`src/rtl/fib_pkg.sv`:
```
// fib_pkg: shared constants for the Fibonacci sequencer.
//   OP_*      command op-codes carried on cmd_op
//   SEED_RST  value loaded into a and b on reset and on CLEAR
//   state_t   sequencer FSM states
package fib_pkg;

  localparam logic [1:0] OP_SEED_A = 2'd0;
  localparam logic [1:0] OP_SEED_B = 2'd1;
  localparam logic [1:0] OP_STEP   = 2'd2;
  localparam logic [1:0] OP_CLEAR  = 2'd3;

  localparam int unsigned SEED_RST = 1;

  typedef enum logic [1:0] {
    IDLE = 2'd0,
    RUN  = 2'd1,
    RESP = 2'd2
  } state_t;

endpackage

```
`src/rtl/fib_core.sv`:
```
// fib_core: Fibonacci recurrence datapath (register pair a, b and adder).
// Ports:
//   clk, rst_n   clock, asynchronous active-low reset (a = b = SEED_RST)
//   load_a       a <= din
//   load_b       b <= din
//   clear        a <= SEED_RST, b <= SEED_RST
//   step         a <= b, b <= (a + b) mod 2^WIDTH
//   din          seed value
//   a, b         current register values
//   carry        carry out of a + b (combinational, for the current a, b)
// Priority when several controls are high: clear, then step, then loads.
module fib_core
  import fib_pkg::*;
#(
  parameter int WIDTH = 8
) (
  input  logic             clk,
  input  logic             rst_n,
  input  logic             load_a,
  input  logic             load_b,
  input  logic             clear,
  input  logic             step,
  input  logic [WIDTH-1:0] din,
  output logic [WIDTH-1:0] a,
  output logic [WIDTH-1:0] b,
  output logic             carry
);

  localparam logic [WIDTH-1:0] SEED = WIDTH'(SEED_RST);

  // One extra bit so the wrap of the sum is visible as the carry.
  logic [WIDTH:0] sum;

  assign sum   = {1'b0, a} + {1'b0, b};
  assign carry = sum[WIDTH];

  always_ff @(posedge clk or negedge rst_n) begin
    if (!rst_n) begin
      a <= SEED;
      b <= SEED;
    end else if (clear) begin
      a <= SEED;
      b <= SEED;
    end else if (step) begin
      a <= b;
      b <= sum[WIDTH-1:0];
    end else begin
      if (load_a) a <= din;
      if (load_b) b <= din;
    end
  end

endmodule

```
`src/rtl/fib_seq_ctrl.sv`:
```
// fib_seq_ctrl: command-driven sequencer for the Fibonacci datapath.
// Handshakes: a transfer happens on a rising clk edge where valid and ready
// are both high; the sender holds valid and its payload until that edge, and
// ready never depends combinationally on valid.
// Ports:
//   clk, rst_n            clock, asynchronous active-low reset
//   cmd_valid/cmd_ready   command handshake (ready only in IDLE)
//   cmd_op, cmd_data      op-code (fib_pkg OP_*) and seed / step count N
//   res_valid/res_ready   response handshake (valid only in RESP)
//   res_data, res_ovf     value of a after the run, and "any add wrapped"
//   busy                  high in RUN and RESP
//   cur_fib               live value of register a
module fib_seq_ctrl
  import fib_pkg::*;
#(
  parameter int WIDTH = 8,
  parameter int CNT_W = 8
) (
  input  logic             clk,
  input  logic             rst_n,
  input  logic             cmd_valid,
  output logic             cmd_ready,
  input  logic [1:0]       cmd_op,
  input  logic [WIDTH-1:0] cmd_data,
  output logic             res_valid,
  input  logic             res_ready,
  output logic [WIDTH-1:0] res_data,
  output logic             res_ovf,
  output logic             busy,
  output logic [WIDTH-1:0] cur_fib
);

  state_t             state, state_nxt;
  logic [CNT_W-1:0]   cnt, cnt_nxt;
  logic               ovf, ovf_nxt;

  logic               load_a, load_b, clear, step;
  logic [WIDTH-1:0]   a, b;
  logic               carry;

  fib_core #(.WIDTH(WIDTH)) u_core (
    .clk    (clk),
    .rst_n  (rst_n),
    .load_a (load_a),
    .load_b (load_b),
    .clear  (clear),
    .step   (step),
    .din    (cmd_data),
    .a      (a),
    .b      (b),
    .carry  (carry)
  );

  always_ff @(posedge clk or negedge rst_n) begin
    if (!rst_n) begin
      state <= IDLE;
      cnt   <= '0;
      ovf   <= 1'b0;
    end else begin
      state <= state_nxt;
      cnt   <= cnt_nxt;
      ovf   <= ovf_nxt;
    end
  end

  always_comb begin
    state_nxt = state;
    cnt_nxt   = cnt;
    ovf_nxt   = ovf;
    load_a    = 1'b0;
    load_b    = 1'b0;
    clear     = 1'b0;
    step      = 1'b0;
    cmd_ready = 1'b0;
    res_valid = 1'b0;

    case (state)
      IDLE: begin
        cmd_ready = 1'b1;
        if (cmd_valid) begin
          case (cmd_op)
            OP_SEED_A: load_a = 1'b1;
            OP_SEED_B: load_b = 1'b1;
            OP_CLEAR: begin
              clear   = 1'b1;
              ovf_nxt = 1'b0;
            end
            default: begin // OP_STEP
              ovf_nxt = 1'b0;
              cnt_nxt = cmd_data[CNT_W-1:0];
              // N = 0 answers at once with a unchanged.
              state_nxt = (cmd_data[CNT_W-1:0] == '0) ? RESP : RUN;
            end
          endcase
        end
      end

      RUN: begin
        // One step per cycle; the step taken while cnt == 1 is the last one.
        step    = 1'b1;
        ovf_nxt = ovf | carry;
        cnt_nxt = cnt - CNT_W'(1);
        if (cnt == CNT_W'(1)) state_nxt = RESP;
      end

      RESP: begin
        res_valid = 1'b1;
        if (res_ready) state_nxt = IDLE;
      end

      default: state_nxt = IDLE;
    endcase
  end

  assign res_data = a;
  assign res_ovf  = ovf;
  assign busy     = (state != IDLE);
  assign cur_fib  = a;

endmodule

```
`config.mk`:
```
export PLATFORM = ihp-sg13g2
export DESIGN_NAME = fib_seq_ctrl
export DESIGN_NICKNAME = d
export VERILOG_FILES = /design/src/rtl/fib_pkg.sv /design/src/rtl/fib_core.sv /design/src/rtl/fib_seq_ctrl.sv
export SDC_FILE = /design/constraint.sdc
export NUM_CORES = 1
export LEC_CHECK = 0
export BUFFER_PORTS_ARGS = -buffer_cell sg13g2_buf_2
export CORE_UTILIZATION = 55
export CTS_BUF_LIST = sg13g2_buf_2 sg13g2_buf_4 sg13g2_buf_8
export DETAILED_ROUTE_END_ITERATION = 6
export PLACE_DENSITY_LB_ADDON = 0.3
export SLEW_MARGIN = 20
export SYNTH_ARGS = -nofsm -noshare
export SYNTH_HDL_FRONTEND = slang
export SYNTH_HIERARCHICAL = 1
export SYNTH_SLANG_ARGS = --single-unit
```
`constraint.sdc`:
```
create_clock -name clk -period 2.9 [get_ports clk]
set_clock_uncertainty 0.2 [all_clocks]
set_input_delay 0.29 -clock clk [delete_from_list [all_inputs] [get_ports clk]]
set_output_delay 0.29 -clock clk [all_outputs]
set_load 0.005 [all_outputs]
```
* Word-level counts from Yosys, hierarchy flattened
Index checks and enable logic that the tools add are counted.
Operators by class: muxes and demuxes 30, add/sub/neg operators 2, bitwise gates (word level) 1, reduce and logical (&&, ||, !) cells 12, equal/unequal tests 10
Operators with widths (count):
- $mux 8 | 8
- $pmux 8 s2 | 1
- $mux 1 | 14
- $mux 2 | 5
- $ne 2x2->1 const B | 5
- $add 8x8->9 | 1
- $eq 8x1->1 const B | 1
- $logic_not 8->1 | 1
- $sub 8x1->8 const B | 1
- $pmux 2 s3 | 1
- $reduce_and 3->1 | 2
- $reduce_bool 3->1 | 2
- $eq 2x1->1 const B | 2
- $eq 2x2->1 const B | 2
- $logic_not 2->1 | 2
- $reduce_and 4->1 | 1
- $reduce_bool 2->1 | 2
- $reduce_or 3->1 | 1
- $pmux 1 s2 | 1
- $reduce_or 2->1 | 1
- $or 1x1->1 | 1
Storage, ports and cells: input bits 14, register bits after elaboration 27

* Longest topological paths before layout
Gate-level depths: netlist (run 1).
depth in word-level cells 7, mapped depth 8

* Modules after synthesis
The synthesis (run 1) kept the hierarchy.
Modules (own cells, without submodules):
- fib_core | seq. area each 783.8 sq um, instances 1, area each 2238.9 sq um, cells each 168
- fib_seq_ctrl | seq. area each 538.9 sq um, instances 1, area each 1331.7 sq um, cells each 95

* Least setup slack after synthesis (run 1)
No wires, ideal clock.
path kind register to register, start reg state[0], end reg u_core.a[3], stages on the path, launching flop included 8, buffers on the path 2, slack 1.370 ns, required time 2.574 ns, arrival 1.204 ns, cell sequence dfrbpq_1 or2_2 buf_1 nor4_1 buf_1 mux2_1 nand2_1 a21oi_1
On the way: elaborated cells between the ends (all ways) 8, those cells by class 1 x eq/ne; 5 x mux; 2 x reduce/logical
RTL lines:
- start, declared | RTL line fib_seq_ctrl.sv:33 | state_t state, state_nxt;
- start signal, assigned | RTL line fib_seq_ctrl.sv:60 | state <= state_nxt;
- $logic_not 2->1 | RTL line fib_seq_ctrl.sv:77 | case (state)
- $mux 1 | RTL line fib_seq_ctrl.sv:77
- net load_a | RTL line fib_seq_ctrl.sv:37 | logic load_a, load_b, clear, step;
- $reduce_bool 3->1 (no line)
- end signal, assigned | RTL line fib_core.sv:48 | if (load_a) a <= din;
- end, declared | RTL line fib_core.sv:24 | output logic [WIDTH-1:0] a,
The timed path passes the listed nets, and every way through them passes these cells. A chain may end at the register's enable or synchronous reset.

* Worst setup path after layout (run 1)
Ends and elaborated chain as after synthesis.

==> results of run 1 <==
==> final cells by class <==
cell class              count  area (µm²)  area share, %
clock buffers               5        72.6           1.86
repair buffers             49         415           10.6
flip-flops and latches     27        1320           33.8
clock inverters             1        5.44          0.139
inverters                  21         120           3.06
multi-input cells         196        1970           50.5
==> per-stage QoR <==
stage,area (µm²),setup slack (ns),cells
6_report,3910,1.06,299
5_1_grt,3910,0.885,299
4_1_cts,3910,1.08,299
3_5_place_dp,3830,1.07,293
3_3_place_gp,3830,1.11,293
2_1_floorplan,3570,1.37,262
==> registers in the layout (all words and copies together) (netlist names) <==
signal and count:
cnt 8, res_ovf 1, state 2, u_core/a 8, u_core/b 8
==> final timing paths <==
check	depth (start not counted)	slack, ns	from	to
setup reg to reg	6	1.06	state[0]	u_core/a[3]
setup / recovery	6	1.06	state[0]	u_core/a[3]
hold / removal	2	0.11	res_ovf	res_ovf
hold reg to reg	2	0.11	res_ovf	res_ovf
max in group asynchronous	4	1.69	rst_n	state[1]
min in group asynchronous	1	0.13	rst_n	u_core/a[2]
==> power by group through the flow <==
stage | sequential (mW) | combinational (mW) | clock [mW]
after floorplan | 0.864 | 0.739 | 0
after global placement | 0.896 | 0.947 | 0
after detailed placement | 0.903 | 0.958 | 0
after CTS | 0.895 | 0.967 | 0.148
after global routing | 0.918 | 1.09 | 0.162
final | 0.897 | 0.972 | 0.146
==> per-layer routing <==
metal | wire length, µm | vias to the layer above
Metal4 | 231 | 0
Metal2 | 3590 | 911
Metal3 | 3200 | 53
Metal1 | - | 1000
Metal5 | 0 | -
==> worst reg2reg max path, stage delays in order (launching register included) <==
cell	delay (ns)
dfrbpq_1	0.24
or2_2	0.18
nor4_1	0.54
buf_1	0.27
mux2_1	0.19
nand2_1	0.04
a21oi_1	0.06
==> reports/qor.yml, run 1 <==
nNetsFinal: 314
worstPathRequired_ns: 2.78
syn_nets: 276
critPathArrivalTime_ns: 1.71
drive_gt1_share_pct: 15.4
internal_power_mw: 1.28
power_frac_comb_pct: 48.2
drc: 0
final_cell_mix: "33 x buf_2, 32 x nand2_1, 27 x dfrbpq_1"
area_delta_synth_final_pct: 9.62
rsz0062_at_grt: "no"
die_area_um2: 13300
syn_area_per_cell_um2: 13.6
core_um2: 6060
final_max_slew_viol_count: 0
initial_core_util_pct: 58.8
p_leak_nw: 153
first_pass_iters: 4
yosysWarnings: 4
n_antenna_cell: 0
clockBufferDepth: 2
nWellTaps: 0
slowest_delay_ns: 0.54
hold_viol: 0
numCtsBuffers: 5
utilization_pct: 64.5
outcome: "completed"
synthCells: 262
clk_latency_ns: 0.19
worst-path-buf-inv: 1
ctsResizeCount: 0
p_sw_mw: 0.738
place.gp.congestion: 0.461
cts_sinks: 27
num_vias: 1964
max-slew-margin-rel_pct: 72.3
switching_share_pct: 36.6
ir_drop_v: 0.00547
crit_type: "reg2reg"
maxCapViolCount: 0
die_y_um: 116
fp.dieW_um: 116
crit_chain: "or2_2 > nor4_1 > buf_1 > mux2_1 > nand2_1 > a21oi_1"
syn_area_um2: 3570
gr-usage-metal3_pct: 11.5
min_period_ns: 1.84
worst_pin_slew_ns: 0.694
clk_pin_slew_ns: 0.05
post-cts-setup-buffers: 0
vias_per_cell: 6.57
drv_fanout: 0
dpl.hpwl_um: 5510
fill_cells: 320
final_antenna_net_count: 0
worstSetupEndpointType: "flip-flop"
cp_slowest_cell: "nor4_1"
gr-usage-metal2_pct: 18.8
grt_pass1_vias: 1994
power_mw: 2.01
cts-htree-levels: 2
port_buffers: 33
mostFrequentLayoutCell: "buf_2"
setup_tns_ns: 0
crit_path_max_fanout: 8
hp-class: "reg2reg"
setup_viol: 0
rows: 20
hold_ws_ns: 0.108
startpoint_type: "flip-flop"
power_frac_clock_pct: 7.3
wl_um: 7010
post-route-period-util_pct: 63.3
fmax_mhz: 545
antenna_found_initial: 0
io_pins: 34
seqPwrFrac_pct: 44.5
grt_max_degree: 9
path_delay_family: "simple AND/OR/NAND/NOR gates"
cts_tree: "done"
grt_remaining_overflow: 0
powerDensity_nw_per_um2: 516
drt_iter0_drc: 110
wl_per_cell_um: 23.5
grt_usage_pct: 7.34
hold_buffers: 0
grt_pass1_wl_um: 11600
top_usage_layer: "Metal2"
use_metal4_pct: 0
cts-root-buf: "buf_4"
Note: power is estimated with default switching activity, not from simulation.
==> run 2: changes to the inputs <==
ABC_AREA = 1   (was default)
CORE_UTILIZATION = 53   (was 55)
clock period = 1.52 ns   (was 2.9 ns; I/O delays follow)
==> reports/qor.yml, run 2 <==
outcome: "completed"
grt_pass1_vias: 1741
fill_cells: 329
clockBufferDepth: 2
muxShareOfSynthArea_pct: 0
wl_metal4_um: 215
drc: 0
place.gp.congestion: 0.485
seqPwrFrac_pct: 42.6
syn_nets: 281
grt_pass1_wl_um: 10100
cts-htree-levels: 2
reg_top3: "cnt: 8 flops, u_core/a: 8 flops, u_core/b: 8 flops"
min_period_ns: 1.46
synthCells: 267
startpoint_type: "flip-flop"
crit_path_max_fanout: 5
route.metal3.wl_um: 2850
synth_compound_area_share_pct: 14.1
dp_slack_ns: 0.0260
grt_remaining_overflow: 0
cp_slowest_cell: "dfrbpq_1"
hp-class: "in2reg"
drive_gt1_share_pct: 25.9
final_cell_mix: "53 x nand2_1, 40 x o21ai_1, 34 x inv_1, 34 x buf_2, 24 x dfrbpq_1"
min_to: "state[1]"
top_layer: "Metal4"
cts_tree: "done"
yosysTopAreaCellShare_pct: 38.8
rows: 20
crit_chain: "xor2_1 > nand2_1 > nand2_2 > nand2_2 > nand2_2 > nand2_2 > nand2_2 > nand2_2 > nand2_2 > nand2_2 > nand2_2 > nand2_2 > nand3_1 > nand2_1 > nand2_2 > nand2_2"
synth_xor_area_share_pct: 4.68
hold_depth: 4
wl_per_cell_um: 20.3
hold_ws_ns: 0.0220
crit_type: "reg2reg"
die_y_um: 115
fmax_mhz: 685
power_mw: 4.01
clk_latency_ns: 0.20
mostFrequentLayoutCell: "nand2_1"
setup_viol: 0
yosysSeqAreaShare_pct: 38.8
ir_drop_v: 0.00786
nNetsFinal: 331
finalWorstSetupSlack_ns: 0.0604
synthTopCellsByCount: "54 x nand2_1, 40 x o21ai_1, 34 x inv_1, 27 x dfrbpq_1, 18 x nand2_2"
utilization_pct: 63.9
yosysWarnings: 4
area_delta_synth_final_pct: 12.9
syn_area_per_cell_um2: 12.8
hold_path.startpoint: "cmd_op[0]"
antenna_found_initial: 0
internal_power_mw: 2.44
fp.dieW_um: 115
r2r-start: "u_core/a[2]"
p_leak_nw: 153
drt_iter0_drc: 92
clk_pin_slew_ns: 0.05
maxCapViolCount: 0
r2r_setup_slack_ns: 0.06
nWellTaps: 0
crit_path_frequent_cell: "nand2_2"
first_pass_iters: 4
worstPathRequired_ns: 1.41
initial_core_util_pct: 56.7
drv_fanout: 0
ys_ff_latch: 27
metal2_length_um: 3350
final_antenna_net_count: 0
synth.distinct_cells: 24
synth_area_leaders: "dfrbpq_1 39%, nand2_1 11%, o21ai_1 11%"
hold_viol: 0
power_frac_clock_pct: 6.9
die_area_um2: 13300
core_um2: 6020
n_antenna_cell: 0
critPathArrivalTime_ns: 1.34
cts-root-buf: "buf_4"
worst_pin_slew_ns: 0.251
worstSetupEndpointType: "flip-flop"
cts_sinks: 27
powerDensity_nw_per_um2: 1040
grt_usage_pct: 6.58
max-slew-margin-rel_pct: 90.0
synth.most_common_cell: "nand2_1"
power_frac_comb_pct: 50.5
synthSimpleGateAreaFrac_pct: 31.8
rr_endpoint: "u_core/b[7]"
num_vias: 1788
post-route-period-util_pct: 96.0
synth_comb_area_leader: "simple AND/OR/NAND/NOR gates"
switching_share_pct: 39.1
grt_max_degree: 9
syn_area_um2: 3410
final_max_slew_viol_count: 0
rr_worst_depth: 16
numCtsBuffers: 5
final_area_um2: 3850
vias_per_cell: 5.66
slowest_delay_ns: 0.22
wl_um: 6410
port_buffers: 33
yosysTopAreaCell: "dfrbpq_1"
dpl_cell_area_um2: 3690
p_sw_mw: 1.57
dpl.hpwl_um: 5040
io_pins: 34
yosys_most_used_dff: "dfrbpq_1"
## run 2: worst max-delay path by stage
stage / to / slack, ns / cells past startpoint / startpoint
floorplan: u_core/b[7] / 0.14 / 18 / u_core/a[0]
global placement: u_core/b[7] / 0.08 / 18 / u_core/a[0]
detailed placement: u_core/b[7] / 0.03 / 18 / u_core/a[0]
CTS: u_core/b[7] / 0.01 / 18 / u_core/a[0]
global route: res_ovf / -0.03 / 17 / u_core/b[0]
finish: u_core/b[7] / 0.06 / 16 / u_core/a[2]
## run 2: final cells by class
| class | count | area (µm²) | area share, % |
|---|---|---|---|
| Multi-Input combinational cell | 189 | 1730 | 44.9 |
| Sequential cell | 27 | 1330 | 34.5 |
| Timing Repair Buffer | 56 | 484 | 12.6 |
| Inverter | 38 | 230 | 5.98 |
| Clock buffer | 5 | 72.6 | 1.88 |
| Clock inverter | 1 | 5.44 | 0.141 |
## run 2: what timing repair did
action / 4_1_cts / 5_1_grt
resized for setup: 0 / 6
setup endpoints to repair: 0 / 8
hold buffers: 1 / 0
setup buffers: 0 / 7
hold endpoints to repair: 3 / 0
## run 2: logic make-up after synthesis
kind of cell | count (synthesis)
AND/OR/NAND/NOR | 126
flip-flops | 27
XOR/XNOR | 11
buffers and inverters | 51
AO/OA/AOI/OAI | 52
## run 2: worst max-delay path, delay by kind of cell, from the launching register on
kind,cells,cell delay [ns]
AND/OR/NAND/NOR,15,0.76
flip-flops,1,0.22
XOR/XNOR,1,0.17
## run 2: per-stage QoR
| stage | TNS (ns) | instances |
|---|---|---|
| after floorplan | 0 | 267 |
| after global placement | 0 | 302 |
| after detailed placement | 0 | 302 |
| after CTS | 0 | 309 |
| after global routing | -0.0496 | 316 |
| final | 0 | 316 |
## run 2: power groups by stage
| stage | sequential, mW | clock (mW) | combinational (mW) |
|---|---|---|---|
| 2_1_floorplan | 1.67 | 0 | 1.49 |
| 3_3_place_gp | 1.70 | 0 | 1.90 |
| 3_5_place_dp | 1.72 | 0 | 1.92 |
| 4_1_cts | 1.70 | 0.284 | 1.94 |
| 5_1_grt | 1.74 | 0.314 | 2.26 |
| 6_report | 1.71 | 0.276 | 2.02 |
## run 2: routing by layer
metal | global-route usage, % | up-vias
Metal5 | 0 | -
Metal4 | 0 | 0
Metal3 | 10.5 | 40
Metal2 | 16.6 | 791
Metal1 | - | 957
==> run 3: changes to the inputs <==
ABC_AREA = default   (was 1)
==> reports/qor.yml, run 3 (synthesized netlist as in run 1, its figures left out) <==
outcome: "completed"
path_delay_family: "compound AO/OA/AOI/OAI gates"
place.gp.congestion: 0.471
cts-htree-levels: 2
mostFrequentLayoutCell: "buf_2"
min_period_ns: 1.45
initial_core_util_pct: 55.0
grt_pass1_wl_um: 12100
wl_per_cell_um: 23.6
vias_per_cell: 6.41
nNetsFinal: 333
cp_slowest_cell: "dfrbpq_1"
max-slew-margin-rel_pct: 86.1
slowest_delay_ns: 0.23
wl_um: 7520
post-route-period-util_pct: 95.3
final_max_slew_viol_count: 0
nWellTaps: 0
cts_tree: "done"
cts_sinks: 27
worst_pin_slew_ns: 0.349
final_cell_mix: "36 x buf_2, 32 x nand2_1, 27 x dfrbpq_1"
dpl.hpwl_um: 5700
fill_cells: 352
worst-path-buf-inv: 0
crit_type: "reg2reg"
reg_top3: "cnt: 8 flops, u_core/a: 8 flops, u_core/b: 8 flops"
worstSetupStartpoint: "u_core/b[1]"
critPathArrivalTime_ns: 1.34
worstPathRequired_ns: 1.41
hp-class: "in2reg"
area_delta_synth_final_pct: 15.7
rows: 21
setup_viol: 0
worstSetupEndpointType: "flip-flop"
drc: 0
port_buffers: 33
ir_drop_v: 0.00941
fmax_mhz: 690
startpoint_type: "flip-flop"
powerDensity_nw_per_um2: 954
grt_usage_pct: 7.63
final_area_um2: 4130
maxCapViolCount: 0
final_antenna_net_count: 0
p_leak_nw: 169
antenna_found_initial: 0
clockBufferDepth: 2
num_vias: 2038
crit_path_max_fanout: 7
grt_pass1_vias: 1954
drive_gt1_share_pct: 15.7
numCtsBuffers: 5
post-place-cells: 300
die_area_um2: 13700
cts-root-buf: "buf_4"
core_um2: 6480
clk_pin_slew_ns: 0.05
crit_chain: "or2_1 > a221oi_1 > o21ai_1 > a221oi_1 > a21oi_1 > a21oi_1 > nor2_1"
hold_path.startpoint: "cmd_data[0]"
first_pass_iters: 4
hold_ws_ns: 0.0143
die_y_um: 117
dpl_cell_area_um2: 3900
grt_max_degree: 9
setup_tns_ns: 0
hold_viol: 0
drt_iter0_drc: 126
io_pins: 34
layout.cells.non_filler: 318
fp.dieW_um: 117
drv_fanout: 0
grt_remaining_overflow: 0
n_antenna_cell: 0
ctsResizeCount: 0
r2r-start: "u_core/b[1]"
clk_latency_ns: 0.20
-- run 3: metrics by stage --
| step | setup WS (ns) | utilization, % | total power, mW |
|---|---|---|---|
| final | 0.0713 | 63.7 | 3.94 |
| after global routing | -0.00408 | 63.7 | 4.21 |
| after CTS | 0.0937 | 62.9 | 3.89 |
| after detailed placement | 0.103 | 60.2 | 3.59 |
| after global placement | 0.129 | 60.2 | 3.55 |
| after floorplan | 0.103 | - | 3.06 |
-- run 3: what timing repair did --
item                       4_1_cts  5_1_grt
setup buffers                    0        5
hold endpoints to repair         6        5
hold buffers                     6        1
setup endpoints to repair        0        4
-- run 3: path summary, 6_finish.rpt --
kind | to | slack, ns | cells past startpoint
min reg2reg | res_ovf | 0.12 | 2
min | u_core/b[0] | 0.01 | 4
max reg2reg | res_ovf | 0.07 | 7
max in group asynchronous | u_core/b[6] | 0.42 | 3
min in group asynchronous | u_core/a[2] | 0.37 | 2
max | res_ovf | 0.07 | 7
-- run 3: layer usage --
layer   up-vias  track usage [%]  routed length, µm
Metal5        -                0                  0
Metal4        0                0                275
Metal3       61             11.5               3310
Metal2      938             20.2               3940
Metal1     1039                -                  -
-- run 3: report_power, final --
group	internal, mW	switching, mW
Clock	0.124	0.163
Sequential	1.44	0.246
Combinational	0.932	1.03
-- run 3: worst register-to-register path: stages (launching register included) --
cell and delay (ns):
dfrbpq_1 0.23, or2_1 0.13, a221oi_1 0.19, o21ai_1 0.20
a221oi_1 0.19, a21oi_1 0.06, a21oi_1 0.08, nor2_1 0.05
-- run 3: final cells by class --
class	count	area [µm²]	area share, %
clock buffer	5	72.6	1.76
clock inverter	1	5.44	0.132
inverter	21	120	2.90
multi-input combinational	196	1980	48.1
sequential	27	1320	32.1
timing repair buffer	68	622	15.1
